File: src/rtl/sf_snp_ctrl.sv
// sf_snp_ctrl: snoop-filter snoop controller.
//
// Takes one snoop job at a time from the SF lookup stage, issues one snoop
// per cycle to every RN-F sharer other than the requester, collects the
// snoop responses (in any order) and reports completion with the
// accumulated PassDirty and error status.
//
// Ports
//   clock, reset                       sole clock; asynchronous active-low reset
//   req_valid/req_ready                snoop job handshake
//   req_addr/txnid/srcid/unique/sharers  job payload
//   snp_valid/snp_ready                outgoing snoop handshake
//   snp_addr/opcode/txnid/tgtid        snoop payload
//   rsp_valid/rsp_ready                SnpResp handshake
//   rsp_srcid/rsp_passdirty            response payload
//   done_valid/done_ready              completion handshake
//   done_txnid/dirty/err               completion payload
module sf_snp_ctrl #(
    parameter int NUM_RN     = 4,
    parameter int RN_BASE_ID = 1,
    parameter int TXNID_W    = 12,
    parameter int NODEID_W   = 7
) (
    input  logic                clock,
    input  logic                reset,

    input  logic                req_valid,
    output logic                req_ready,
    input  logic [47:0]         req_addr,
    input  logic [TXNID_W-1:0]  req_txnid,
    input  logic [NODEID_W-1:0] req_srcid,
    input  logic                req_unique,
    input  logic [NUM_RN-1:0]   req_sharers,

    output logic                snp_valid,
    input  logic                snp_ready,
    output logic [44:0]         snp_addr,
    output logic [4:0]          snp_opcode,
    output logic [TXNID_W-1:0]  snp_txnid,
    output logic [NODEID_W-1:0] snp_tgtid,

    input  logic                rsp_valid,
    output logic                rsp_ready,
    input  logic [NODEID_W-1:0] rsp_srcid,
    input  logic                rsp_passdirty,

    output logic                done_valid,
    input  logic                done_ready,
    output logic [TXNID_W-1:0]  done_txnid,
    output logic                done_dirty,
    output logic                done_err
);

    localparam logic [4:0] OP_SNP_SHARED = 5'h01;
    localparam logic [4:0] OP_SNP_UNIQUE = 5'h07;

    typedef enum logic [1:0] {
        IDLE = 2'd0,
        SEND = 2'd1,
        WAIT = 2'd2,
        DONE = 2'd3
    } state_t;

    state_t              state_reg, state_next;
    logic [44:0]         addr_reg;
    logic [TXNID_W-1:0]  txnid_reg;
    logic [4:0]          opcode_reg;
    logic [NUM_RN-1:0]   send_mask_reg, send_mask_next;
    logic [NUM_RN-1:0]   wait_mask_reg, wait_mask_next;
    logic                dirty_reg, dirty_next;
    logic                err_reg, err_next;
    logic                accept;

    // Line offset bits are not part of the snoop address.
    logic                unused_addr_lsbs;
    assign unused_addr_lsbs = ^req_addr[2:0];

    // NodeID -> RN index decode. A NodeID outside the tracked range decodes
    // to all zeros, so it neither clears a sharer nor matches a wait bit.
    logic [NUM_RN-1:0]   req_onehot;
    logic [NUM_RN-1:0]   rsp_onehot;

    generate
        for (genvar gi = 0; gi < NUM_RN; gi++) begin : g_id_decode
            assign req_onehot[gi] = (32'(req_srcid) == 32'(RN_BASE_ID + gi));
            assign rsp_onehot[gi] = (32'(rsp_srcid) == 32'(RN_BASE_ID + gi));
        end
    endgenerate

    // Lowest pending target: one-hot bit and its NodeID.
    logic [NUM_RN-1:0]   snp_onehot;
    logic [NODEID_W-1:0] snp_tgt_id;

    always_comb begin
        snp_onehot = '0;
        snp_tgt_id = '0;
        for (int i = NUM_RN - 1; i >= 0; i--) begin
            if (send_mask_reg[i]) begin
                snp_onehot = '0;
                snp_onehot[i] = 1'b1;
                snp_tgt_id = NODEID_W'(RN_BASE_ID + i);
            end
        end
    end

    // A response is only legitimate for a snoop already sent in an earlier
    // cycle, so the match is taken against the registered wait mask.
    logic rsp_match;
    assign rsp_match = |(rsp_onehot & wait_mask_reg);

    always_comb begin
        state_next     = state_reg;
        send_mask_next = send_mask_reg;
        wait_mask_next = wait_mask_reg;
        dirty_next     = dirty_reg;
        err_next       = err_reg;
        accept         = 1'b0;
        req_ready      = 1'b0;
        snp_valid      = 1'b0;
        rsp_ready      = 1'b0;
        done_valid     = 1'b0;

        case (state_reg)
            IDLE: begin
                req_ready = 1'b1;
                if (req_valid) begin
                    accept         = 1'b1;
                    send_mask_next = req_sharers & ~req_onehot;
                    wait_mask_next = '0;
                    dirty_next     = 1'b0;
                    err_next       = 1'b0;
                    state_next     = (|send_mask_next) ? SEND : DONE;
                end
            end

            SEND: begin
                snp_valid = 1'b1;
                rsp_ready = 1'b1;
                if (rsp_valid) begin
                    if (rsp_match) begin
                        wait_mask_next = wait_mask_reg & ~rsp_onehot;
                        dirty_next     = dirty_reg | rsp_passdirty;
                    end else begin
                        err_next = 1'b1;
                    end
                end
                if (snp_ready) begin
                    send_mask_next = send_mask_reg & ~snp_onehot;
                    wait_mask_next = wait_mask_next | snp_onehot;
                    if (send_mask_next == '0) begin
                        state_next = (wait_mask_next == '0) ? DONE : WAIT;
                    end
                end
            end

            WAIT: begin
                rsp_ready = 1'b1;
                if (rsp_valid) begin
                    if (rsp_match) begin
                        wait_mask_next = wait_mask_reg & ~rsp_onehot;
                        dirty_next     = dirty_reg | rsp_passdirty;
                    end else begin
                        err_next = 1'b1;
                    end
                end
                // Leave as soon as the last response is taken so that the
                // completion is presented on the following cycle.
                if (wait_mask_next == '0) begin
                    state_next = DONE;
                end
            end

            DONE: begin
                done_valid = 1'b1;
                if (done_ready) begin
                    state_next     = IDLE;
                    send_mask_next = '0;
                    wait_mask_next = '0;
                    dirty_next     = 1'b0;
                    err_next       = 1'b0;
                end
            end

            default: begin
                state_next = IDLE;
            end
        endcase
    end

    always_ff @(posedge clock or negedge reset) begin
        if (!reset) begin
            state_reg     <= IDLE;
            send_mask_reg <= '0;
            wait_mask_reg <= '0;
            dirty_reg     <= 1'b0;
            err_reg       <= 1'b0;
            addr_reg      <= '0;
            txnid_reg     <= '0;
            opcode_reg    <= '0;
        end else begin
            state_reg     <= state_next;
            send_mask_reg <= send_mask_next;
            wait_mask_reg <= wait_mask_next;
            dirty_reg     <= dirty_next;
            err_reg       <= err_next;
            if (accept) begin
                addr_reg   <= req_addr[47:3];
                txnid_reg  <= req_txnid;
                opcode_reg <= req_unique ? OP_SNP_UNIQUE : OP_SNP_SHARED;
            end
        end
    end

    // Payloads are driven only while their valid is up, so idle outputs
    // read as zero.
    assign snp_addr   = snp_valid  ? addr_reg   : '0;
    assign snp_opcode = snp_valid  ? opcode_reg : '0;
    assign snp_txnid  = snp_valid  ? txnid_reg  : '0;
    assign snp_tgtid  = snp_valid  ? snp_tgt_id : '0;
    assign done_txnid = done_valid ? txnid_reg  : '0;
    assign done_dirty = done_valid & dirty_reg;
    assign done_err   = done_valid & err_reg;

endmodule

File: config.mk
export PLATFORM = ihp-sg13g2
export DESIGN_NAME = sf_snp_ctrl
export DESIGN_NICKNAME = d
export VERILOG_FILES = /design/src/rtl/sf_snp_ctrl.sv
export SDC_FILE = /design/constraint.sdc
export NUM_CORES = 1
export LEC_CHECK = 0
export BUFFER_PORTS_ARGS = -buffer_cell sg13g2_buf_4
export CORE_UTILIZATION = 39
export CTS_CLUSTER_DIAMETER = 150
export CTS_CLUSTER_SIZE = 8
export DETAILED_ROUTE_END_ITERATION = 10
export GPL_ROUTABILITY_DRIVEN = 0
export HOLD_SLACK_MARGIN = 0.15
export PLACE_DENSITY_LB_ADDON = 0.15
export SYNTH_ARGS = -nofsm -noshare
export SYNTH_HDL_FRONTEND = slang
export SYNTH_SLANG_ARGS = --single-unit
File: constraint.sdc
create_clock -name clock -period 1.5 [get_ports clock]
set_input_delay 0.075 -clock clock [delete_from_list [all_inputs] [get_ports clock]]
set_output_delay 0.075 -clock clock [all_outputs]
set_load 0.01 [all_outputs]
==> results of run 1 <==
## tightest hold or removal path: stages
cell	delay, ns
buf_4	0.07
or4_1	0.09
nor3_1	0.05
nor2_1	0.06
o21ai_1	0.07
o21ai_1	0.04
## power breakdown
part	total, mW	internal, mW	switching, mW
registers	4.13	3.79	0.343
logic	3.47	2.08	1.39
clock network	1.36	0.820	0.539
total	8.96	6.68	2.27
## what timing repair did
item	in CTS	in global routing
pin swaps	0	1
hold buffers	79	0
setup buffers	0	2
endpoints found under the hold margin	85	0
setup endpoints to repair	65	35
resized for setup	3	4
## per-stage QoR
| stage | cells | utilization |
|---|---|---|
| floorplan | 350 | - |
| detailed placement | 531 | 0.5435 |
| finish | 637 | 0.6493 |
| global placement | 531 | 0.5435 |
| global route | 637 | 0.6493 |
| CTS | 636 | 0.6479 |
## layout make-up
| cell class | count | area share |
|---|---|---|
| timing repair buffer | 285 | 0.3711 |
| sequential | 71 | 0.3219 |
| multi-input combinational | 240 | 0.2572 |
| clock buffer | 17 | 0.03624 |
| inverter | 9 | 0.005033 |
| clock inverter | 9 | 0.004529 |
| tie | 6 | 0.004026 |
## path summary, 6_finish.rpt
check	end	cells past startpoint
max in group asynchronous	err_reg	4
worst min-delay path	wait_mask_reg[3]	6
worst min register to register	opcode_reg[0]	1
min in group asynchronous	addr_reg[29]	3
worst max register to register	wait_mask_reg[0]	7
worst max-delay path	done_txnid[9]	7
## kinds of logic after synthesis
kind of cell / synth area share
AOI/OAI and AO/OA: 0.05385
and+or+nand+nor: 0.1987
DFF: 0.5268
muxes: 0.1676
other: 0.001099
buffers and inverters: 0.05194
## routing by layer
| metal | GRT usage | vias up | part of all wire |
|---|---|---|---|
| Metal4 | 0 | 2 | 0.0065 |
| Metal5 | 0 | - | 0.00036 |
| Metal1 | - | 1795 | - |
| Metal2 | 0.2233 | 1543 | 0.57 |
| Metal3 | 0.1224 | 31 | 0.42 |
## layout by cell type (no fill, tap or decap), types with 2 or more instances in the layout
cell | synthesis | layout
buf_4 | 3 | 164
nand2b_1 | 7 | 7
nand3b_1 | 4 | 4
a21oi_1 | 9 | 9
inv_1 | 9 | 17
buf_8 | 6 | 19
buf_2 | 0 | 3
a22oi_1 | 2 | 2
nor2b_1 | 2 | 2
mux2_1 | 61 | 61
a21o_1 | 3 | 3
tielo | 1 | 6
nand2_1 | 9 | 8
nand4_1 | 2 | 2
dfrbpq_1 | 71 | 69
o21ai_1 | 22 | 22
and3_1 | 2 | 2
or2_1 | 3 | 3
and2_1 | 75 | 75
nor3_1 | 6 | 6
nand3_1 | 8 | 8
buf_1 | 15 | 38
dlygate4sd3_1 | 0 | 78
dfrbpq_2 | 0 | 2
nor2_1 | 16 | 15
==> summary.md, run 1 <==
| Metric | Value |
|---|---|
| Status | `finished with violations` |
| Failing checks | `max-fanout violations` |
| Max Fclk | `0.7352 GHz` |
| Routed vias/inst | `5.292` |
| Synth top cells by count | `and2_1 (75), dfrbpq_1 (71), mux2_1 (61), o21ai_1 (22), nor2_1 (16)` |
| Worst path slowest cell | `dfrbpq_2` |
| Arr. time, crit path | `1.29 ns` |
| Setup violations, final | `0` |
| WL Metal4 | `109 um` |
| Final slew viol count | `0` |
| IO Pins | `173` |
| Area of the multi-input gates | `0.002781 mm2` |
| Period Utilization, post-route | `0.9068` |
| Static leakage | `479.8 nW` |
| Primary FF master, synth | `dfrbpq_1` |
| DP Area | `0.009052 mm2` |
| Vias in the first global route | `3620` |
| First-pass GRT wire length | `25060 um` |
| Flop2flop setup slack | `0.15 ns` |
| Library cells used by synthesis | `31` |
| CP Max Fanout | `8` |
| Critical Path Source | `state_reg[0]` |
| N_taps | `0` |
| DRT Metal2 WL | `9629 um` |
| #FFs+latches synth | `71` |
| Final worst slack | `0.1399 ns` |
| Routed Antenna Nets | `0` |
| Final min period | `1.360 ns` |
| Detailed Route Iter0 Violations | `118` |
| # DRC | `0` |
| TritonCTS clock tree | `built` |
| Layout Nets | `716` |
| WP buf/inv | `5` |
| Clock Tree Buf Depth | `2` |
| Design area | `0.01082 mm2` |
| Largest net degree at the start of global routing | `17` |
| Diode count | `0` |
| Worst-path clk slew | `0.03 ns` |
| Top-area cell type share of the netlist area | `0.5268` |
| Number of fill cells in the layout | `789` |
| Core area | `0.01666 mm2` |
| Final wirelength | `16780 um` |
| GR Overflow Total | `0` |
| Max-fanout violation count | `1` |
| Metal3 WL | `7033 um` |
| GRT Total Usage | `0.08365` |
| Hold crit path type | `input port to flip-flop` |
| Most frequent cell after synthesis | `and2_1` |
| Hold WS | `0.1799 ns` |
| Worst Hold Launch | `rsp_srcid[3]` |
| PortBufs | `163` |
| Critical R2R Launch | `state_reg[1]` |
| Crit-path leading delay family | `buffers and inverters` |
| Crit path launch type | `flip-flop` |
| Cells after Synth | `345` |
| Final setup TNS | `0 ns` |
| Post-place setup slack | `0.2086 ns` |
| Die Wd | `165.1 um` |
| Worst-skew pair later-pin latency | `0.33 ns` |
| TritonCTS Buffers | `17` |
| Worst VDD drop | `10720 uV` |
| Synth-to-Final Area Change | `63.81%` |
| Syn avg cell area | `19.14 um2` |
| DP HPWL | `12500 um` |
| Pwr/cell area | `828.1 mW/mm2` |
| Register area share after synthesis | `0.5268` |
| Largest register FFs | `45` |
| Root Buffer | `buf_4` |
| Wire per inst | `26.34 um` |
| Initial Util | `0.3964` |
| Layout cell share with drive strength beyond 1 | `0.3061` |
| Worst EP required | `1.42 ns` |
| Crit-path max cell delay | `0.23 ns` |
| Synth warnings | `1` |
| Rel. slew slack | `0.8497` |
| Max-cap viol count | `0` |
| Ranking of synthesized cells by area | `dfrbpq_1 (53%), mux2_1 (17%), and2_1 (10%)` |
| Drt first pass iters | `4` |
| Mapped Area | `0.006603 mm2` |
| Crit end category | `primary output` |
| Clock Skew | `0.003049 ns` |
| Vias | `3371` |
| Synth area leader | `dfrbpq_1` |
| Die Span Y | `165.1 um` |
| Power Total | `8.956 mW` |
| Register Area | `0.003482 mm2` |
| CP Class | `flip-flop to primary output` |
| Initial antenna violation count | `0` |
| Clock sinks | `71` |
| Die Footprint | `0.02726 mm2` |
| Worst-Margin Slew | `0.3769 ns` |
| Worst path cell trace | `buf_1, inv_1, nor2_2, buf_8, buf_2, and2_1, buf_4` |
| Final Hold Fails | `0` |
| # rows | `34` |
| RSZ-0062 raised after global routing | `no` |
| H-tree Lvls | `4` |
Power figures use the tool's default switching activity.
==> inputs of run 2 (changes only) <==
GPL_TIMING_DRIVEN = 0   (was not set)
==> summary.md, run 2 (synthesized netlist as in run 1, its figures left out) <==
| Metric | Value |
|---|---|
| CP Max Fanout | `8` |
| Worst-path clk slew | `0.03 ns` |
| DP HPWL | `13260 um` |
| DP Cell Count | `541` |
| Rel. slew slack | `0.8427` |
| Final Hold Fails | `0` |
| H-tree Lvls | `4` |
| Final wirelength | `17730 um` |
| Root Buffer | `buf_4` |
| Power Total | `9.310 mW` |
| Largest register FFs | `45` |
| PortBufs | `162` |
| Initial Util | `0.3964` |
| Wire per inst | `27.35 um` |
| Largest net degree at the start of global routing | `17` |
| Clock sinks | `71` |
| Crit end category | `primary output` |
| Worst-Margin Slew | `0.3944 ns` |
| WP buf/inv | `7` |
| Static leakage | `469.1 nW` |
| TritonCTS Buffers | `17` |
| First-pass GRT wire length | `26940 um` |
| RSZ-0062 raised after global routing | `no` |
| Period Utilization, post-route | `0.9273` |
| Leading cell type in the layout, fill and taps excluded | `buf_4` |
| Synth-to-Final Area Change | `68.37%` |
| Final min period | `1.391 ns` |
| Die Span Y | `165.1 um` |
| Worst path slowest cell | `dfrbpq_1` |
| Die Footprint | `0.02726 mm2` |
| Setup violations, final | `0` |
| Cell mode on critical path | `buf_4` |
| Layout Nets | `727` |
| Hold WS | `0.1492 ns` |
| Worst-skew pair later-pin latency | `0.33 ns` |
| IO Pins | `173` |
| Drt first pass iters | `4` |
| GR Overflow Total | `0` |
| N_taps | `0` |
| Clock Skew | `0.004441 ns` |
| Crit-path max cell delay | `0.19 ns` |
| Vias | `3378` |
| Number of fill cells in the layout | `774` |
| Worst EP required | `1.42 ns` |
| Status | `finished with violations` |
| Clock Tree Buf Depth | `2` |
| Failing checks | `max-fanout violations` |
| Layout cell share with drive strength beyond 1 | `0.3333` |
| Max-fanout violation count | `1` |
| Final slew viol count | `0` |
| Die Wd | `165.1 um` |
| Max-cap viol count | `0` |
| Detailed Route Iter0 Violations | `130` |
| Worst VDD drop | `19830 uV` |
| Vias in the first global route | `3722` |
| Crit path launch type | `flip-flop` |
| Arr. time, crit path | `1.32 ns` |
| Commonest cells after routing, fill and taps aside | `buf_4 (169), dlygate4sd3_1 (78), and2_1 (74)` |
| Initial antenna violation count | `0` |
| Diode count | `0` |
| Max Fclk | `0.7189 GHz` |
| Core area | `0.01666 mm2` |
| Routed Antenna Nets | `0` |
| Worst path cell trace | `buf_4, buf_8, nand2b_2, inv_2, buf_8, buf_2, buf_4, and2_1, buf_4` |
| CP Class | `flip-flop to primary output` |
| Crit-path leading delay family | `buffers and inverters` |
| Hold crit path type | `input port to flip-flop` |
| Post-place setup slack | `-0.05958 ns` |
| Routed vias/inst | `5.213` |
| TritonCTS clock tree | `built` |
| Layout Cells excl Fill | `648` |
| Final worst slack | `0.1090 ns` |
| Pwr/cell area | `837.5 mW/mm2` |
| # rows | `34` |
| # DRC | `0` |
| GRT Total Usage | `0.09051` |
run 2: changes by cell type in the layout (fill, tap and decap cells not counted), sizes merged:
cell	change
buf	+11
run 2: routing by layer:
metal   share of wire  vias up  GRT usage  wire length [um]
Metal3           0.43       36     0.1361              7615
Metal4         0.0072        2          0               128
Metal2           0.56     1519     0.2370              9959
Metal5         0.0012        -          0                21
Metal1              -     1821          -                 -
run 2: power breakdown:
part / internal (mW) / switching, mW
combinational: 2.32 / 1.52
sequential: 3.78 / 0.321
clock: 0.821 / 0.544
total: 6.92 / 2.39
run 2: metrics by stage:
step	utilization	instance area [um2]	setup TNS, ns
floorplan	-	6639	0
global placement	0.5398	8990	0
detailed placement	0.5524	9201	-1.292
CTS	0.6620	11030	0
global route	0.6674	11120	0
finish	0.6674	11120	0
run 2: area by class of cell:
cell class	instances	area, um2	share of cell area
repair buffers	272	4004	0.3602
tie cells	6	43.55	0.003917
clock buffers	17	391.9	0.03525
flip-flops and latches	71	3478	0.3129
multi-input cells	240	2783	0.2504
inverters	9	54.43	0.004896
plain buffers	24	312.1	0.02807
clock inverters	9	48.99	0.004407
run 2: worst min-delay path, stage by stage:
cell     delay [ns]
buf_4          0.07
or4_1          0.08
nor2_1         0.05
a21oi_1        0.09
o21ai_1        0.07
run 2: repair_timing:
action	4_1_cts	5_1_grt
pin swaps	1	1
setup endpoints to repair	76	94
resized for setup	26	17
cloned	0	0
hold endpoints to repair	72	0
setup buffers	2	1
hold buffers	78	0
run 2: worst paths after layout:
| check | from | to | slack (ns) | cells past startpoint |
|---|---|---|---|---|
| hold reg to reg | opcode_reg[0] | opcode_reg[0] | 0.28 | 1 |
| setup / recovery | state_reg[0] | snp_addr[28] | 0.11 | 9 |
| min in group asynchronous | reset | opcode_reg[0] | 0.47 | 3 |
| max in group asynchronous | reset | dirty_reg | 0.39 | 5 |
| hold / removal | rsp_srcid[3] | state_reg[0] | 0.15 | 5 |
| setup reg to reg | state_reg[0] | wait_mask_reg[0] | 0.13 | 9 |
==> inputs of run 3 (changes only) <==
CORE_ASPECT_RATIO = 0.8   (was not set)
==> summary.md, run 3 (synthesized netlist as in run 1, its figures left out) <==
| Metric | Value |
|---|---|
| FF-to-FF path depth | `8` |
| Max-fanout violation count | `1` |
| Vias in the first global route | `3754` |
| Largest net degree at the start of global routing | `17` |
| Register Area | `0.003478 mm2` |
| Synth-to-Final Area Change | `71.67%` |
| H-tree Lvls | `4` |
| GRT Total Usage | `0.08996` |
| Initial Util | `0.4017` |
| Pwr/cell area | `896.9 mW/mm2` |
| Setup violations, final | `0` |
| Worst-skew pair later-pin latency | `0.29 ns` |
| Hold Path Sink | `send_mask_reg[1]` |
| Hold crit path type | `input port to flip-flop` |
| Max Fclk | `0.7096 GHz` |
| Worst R2R End | `addr_reg[37]` |
| Critical R2R Launch | `state_reg[1]` |
| # rows | `30` |
| Crit path launch type | `flip-flop` |
| First-pass GRT wire length | `27580 um` |
| IO Pins | `173` |
| Crit end category | `primary output` |
| Diode count | `0` |
| RSZ-0062 raised after global routing | `no` |
| # DRC | `0` |
| Worst VDD drop | `17000 uV` |
| Power Total | `10.17 mW` |
| Leading cell type in the layout, fill and taps excluded | `buf_4` |
| PortBufs | `162` |
| Wire per inst | `28.17 um` |
| Hold Path Cell Cnt | `5` |
| Routed vias/inst | `5.305` |
| Initial antenna violation count | `0` |
| Vias | `3406` |
| Clock sinks | `71` |
| Worst-path clk slew | `0.03 ns` |
| Period Utilization, post-route | `0.9395` |
| Worst Hold Launch | `req_srcid[1]` |
| Worst EP required | `1.42 ns` |
| Final wirelength | `18090 um` |
| Area of the multi-input gates | `0.002778 mm2` |
| DP HPWL | `13530 um` |
| N_taps | `0` |
| Layout Nets | `721` |
| Final slew viol count | `0` |
| Clock Skew | `0.002817 ns` |
| Die Span Y | `151.4 um` |
| Die Wd | `180.5 um` |
| Arr. time, crit path | `1.33 ns` |
| Final min period | `1.409 ns` |
| TritonCTS clock tree | `built` |
| CP Max Fanout | `8` |
| CP Class | `flip-flop to primary output` |
| Worst-Margin Slew | `0.3999 ns` |
| Worst path cell trace | `buf_4, buf_4, inv_1, nor2_2, buf_2, buf_2, and2_1, buf_4` |
| Layout cell share with drive strength beyond 1 | `0.3287` |
| Die Footprint | `0.02732 mm2` |
| Largest register FFs | `45` |
| Number of fill cells in the layout | `727` |
| Final Util | `0.6895` |
| Cell mode on critical path | `buf_4` |
| Rel. slew slack | `0.8405` |
| Core area | `0.01644 mm2` |
| Worst path slowest cell | `dfrbpq_1` |
| Flop2flop setup slack | `0.10 ns` |
| Crit-path max cell delay | `0.19 ns` |
| TritonCTS Buffers | `17` |
| Status | `finished with violations` |
| Root Buffer | `buf_8` |
| Final Hold Fails | `0` |
| Static leakage | `452.9 nW` |
| Detailed Route Iter0 Violations | `145` |
| GR Overflow Total | `0` |
| Failing checks | `max-fanout violations` |
| Clock Tree Buf Depth | `2` |
| Max-cap viol count | `0` |
| Routed Antenna Nets | `0` |
| Commonest cells after routing, fill and taps aside | `buf_4 (166), and2_1 (75), dlygate4sd3_1 (73)` |
| Drt first pass iters | `4` |
-- run 3: critical path, delay by kind of cell (launching register included) --
family	cells	cell delay, ns
buf+inv	6	0.62
simple gates	2	0.23
flops	1	0.19
-- run 3: layout make-up --
class | instances | share of cell area
buffer | 24 | 0.02689
clock buffer | 17 | 0.06611
clock inverter | 9 | 0.004322
inverter | 9 | 0.004642
multi-input combinational | 240 | 0.2451
sequential | 71 | 0.3069
tie | 6 | 0.003842
timing repair buffer | 266 | 0.3422
-- run 3: worst max path at each step --
stage                     slack [ns]             to          from  cells past startpoint
after global routing           0.001  done_txnid[6]  state_reg[0]                      8
after floorplan                 0.53   txnid_reg[0]  state_reg[0]                      6
after CTS                       0.01   snp_addr[19]  state_reg[0]                      8
after detailed placement       -0.14   snp_addr[24]  state_reg[0]                      9
final                           0.09  done_txnid[7]  state_reg[0]                      8
after global placement          0.21  snp_opcode[2]  state_reg[0]                      7
-- run 3: per-stage QoR --
step / setup slack, ns / instance area (um2) / instances / TNS [ns] / hold slack, ns
floorplan: 0.5305 / 6639 / 350 / 0 / 0.1720
global placement: 0.2117 / 8990 / 512 / 0 / 0.2573
global route: 0.001371 / 11330 / 642 / 0 / 0.1883
finish: 0.09081 / 11330 / 642 / 0 / 0.1708
CTS: 0.01401 / 11270 / 642 / 0 / 0.1547
detailed placement: -0.1372 / 9201 / 541 / -3.790 / 0.2589
-- run 3: timing repair --
item | 4_1_cts | 5_1_grt
resized for setup | 18 | 14
endpoints found under the hold margin | 72 | 0
cloned | 0 | 0
setup endpoints to repair | 73 | 59
hold buffers | 73 | 0
pin swaps | 1 | 1
setup buffers | 2 | 0
-- run 3: power by group --
group / total (mW) / switching (mW) / internal, mW
combinational: 3.77 / 1.53 / 2.25
sequential: 4.11 / 0.324 / 3.79
clock: 2.28 / 0.671 / 1.61
-- run 3: routing by layer --
metal   vias up  track usage  part of all wire  wire, um
Metal1     1809            -                 -         -
Metal2     1558       0.2243              0.53      9657
Metal3       39       0.1445              0.46      8262
Metal4        0            0            0.0092       166
Metal5        -            0                 0         0
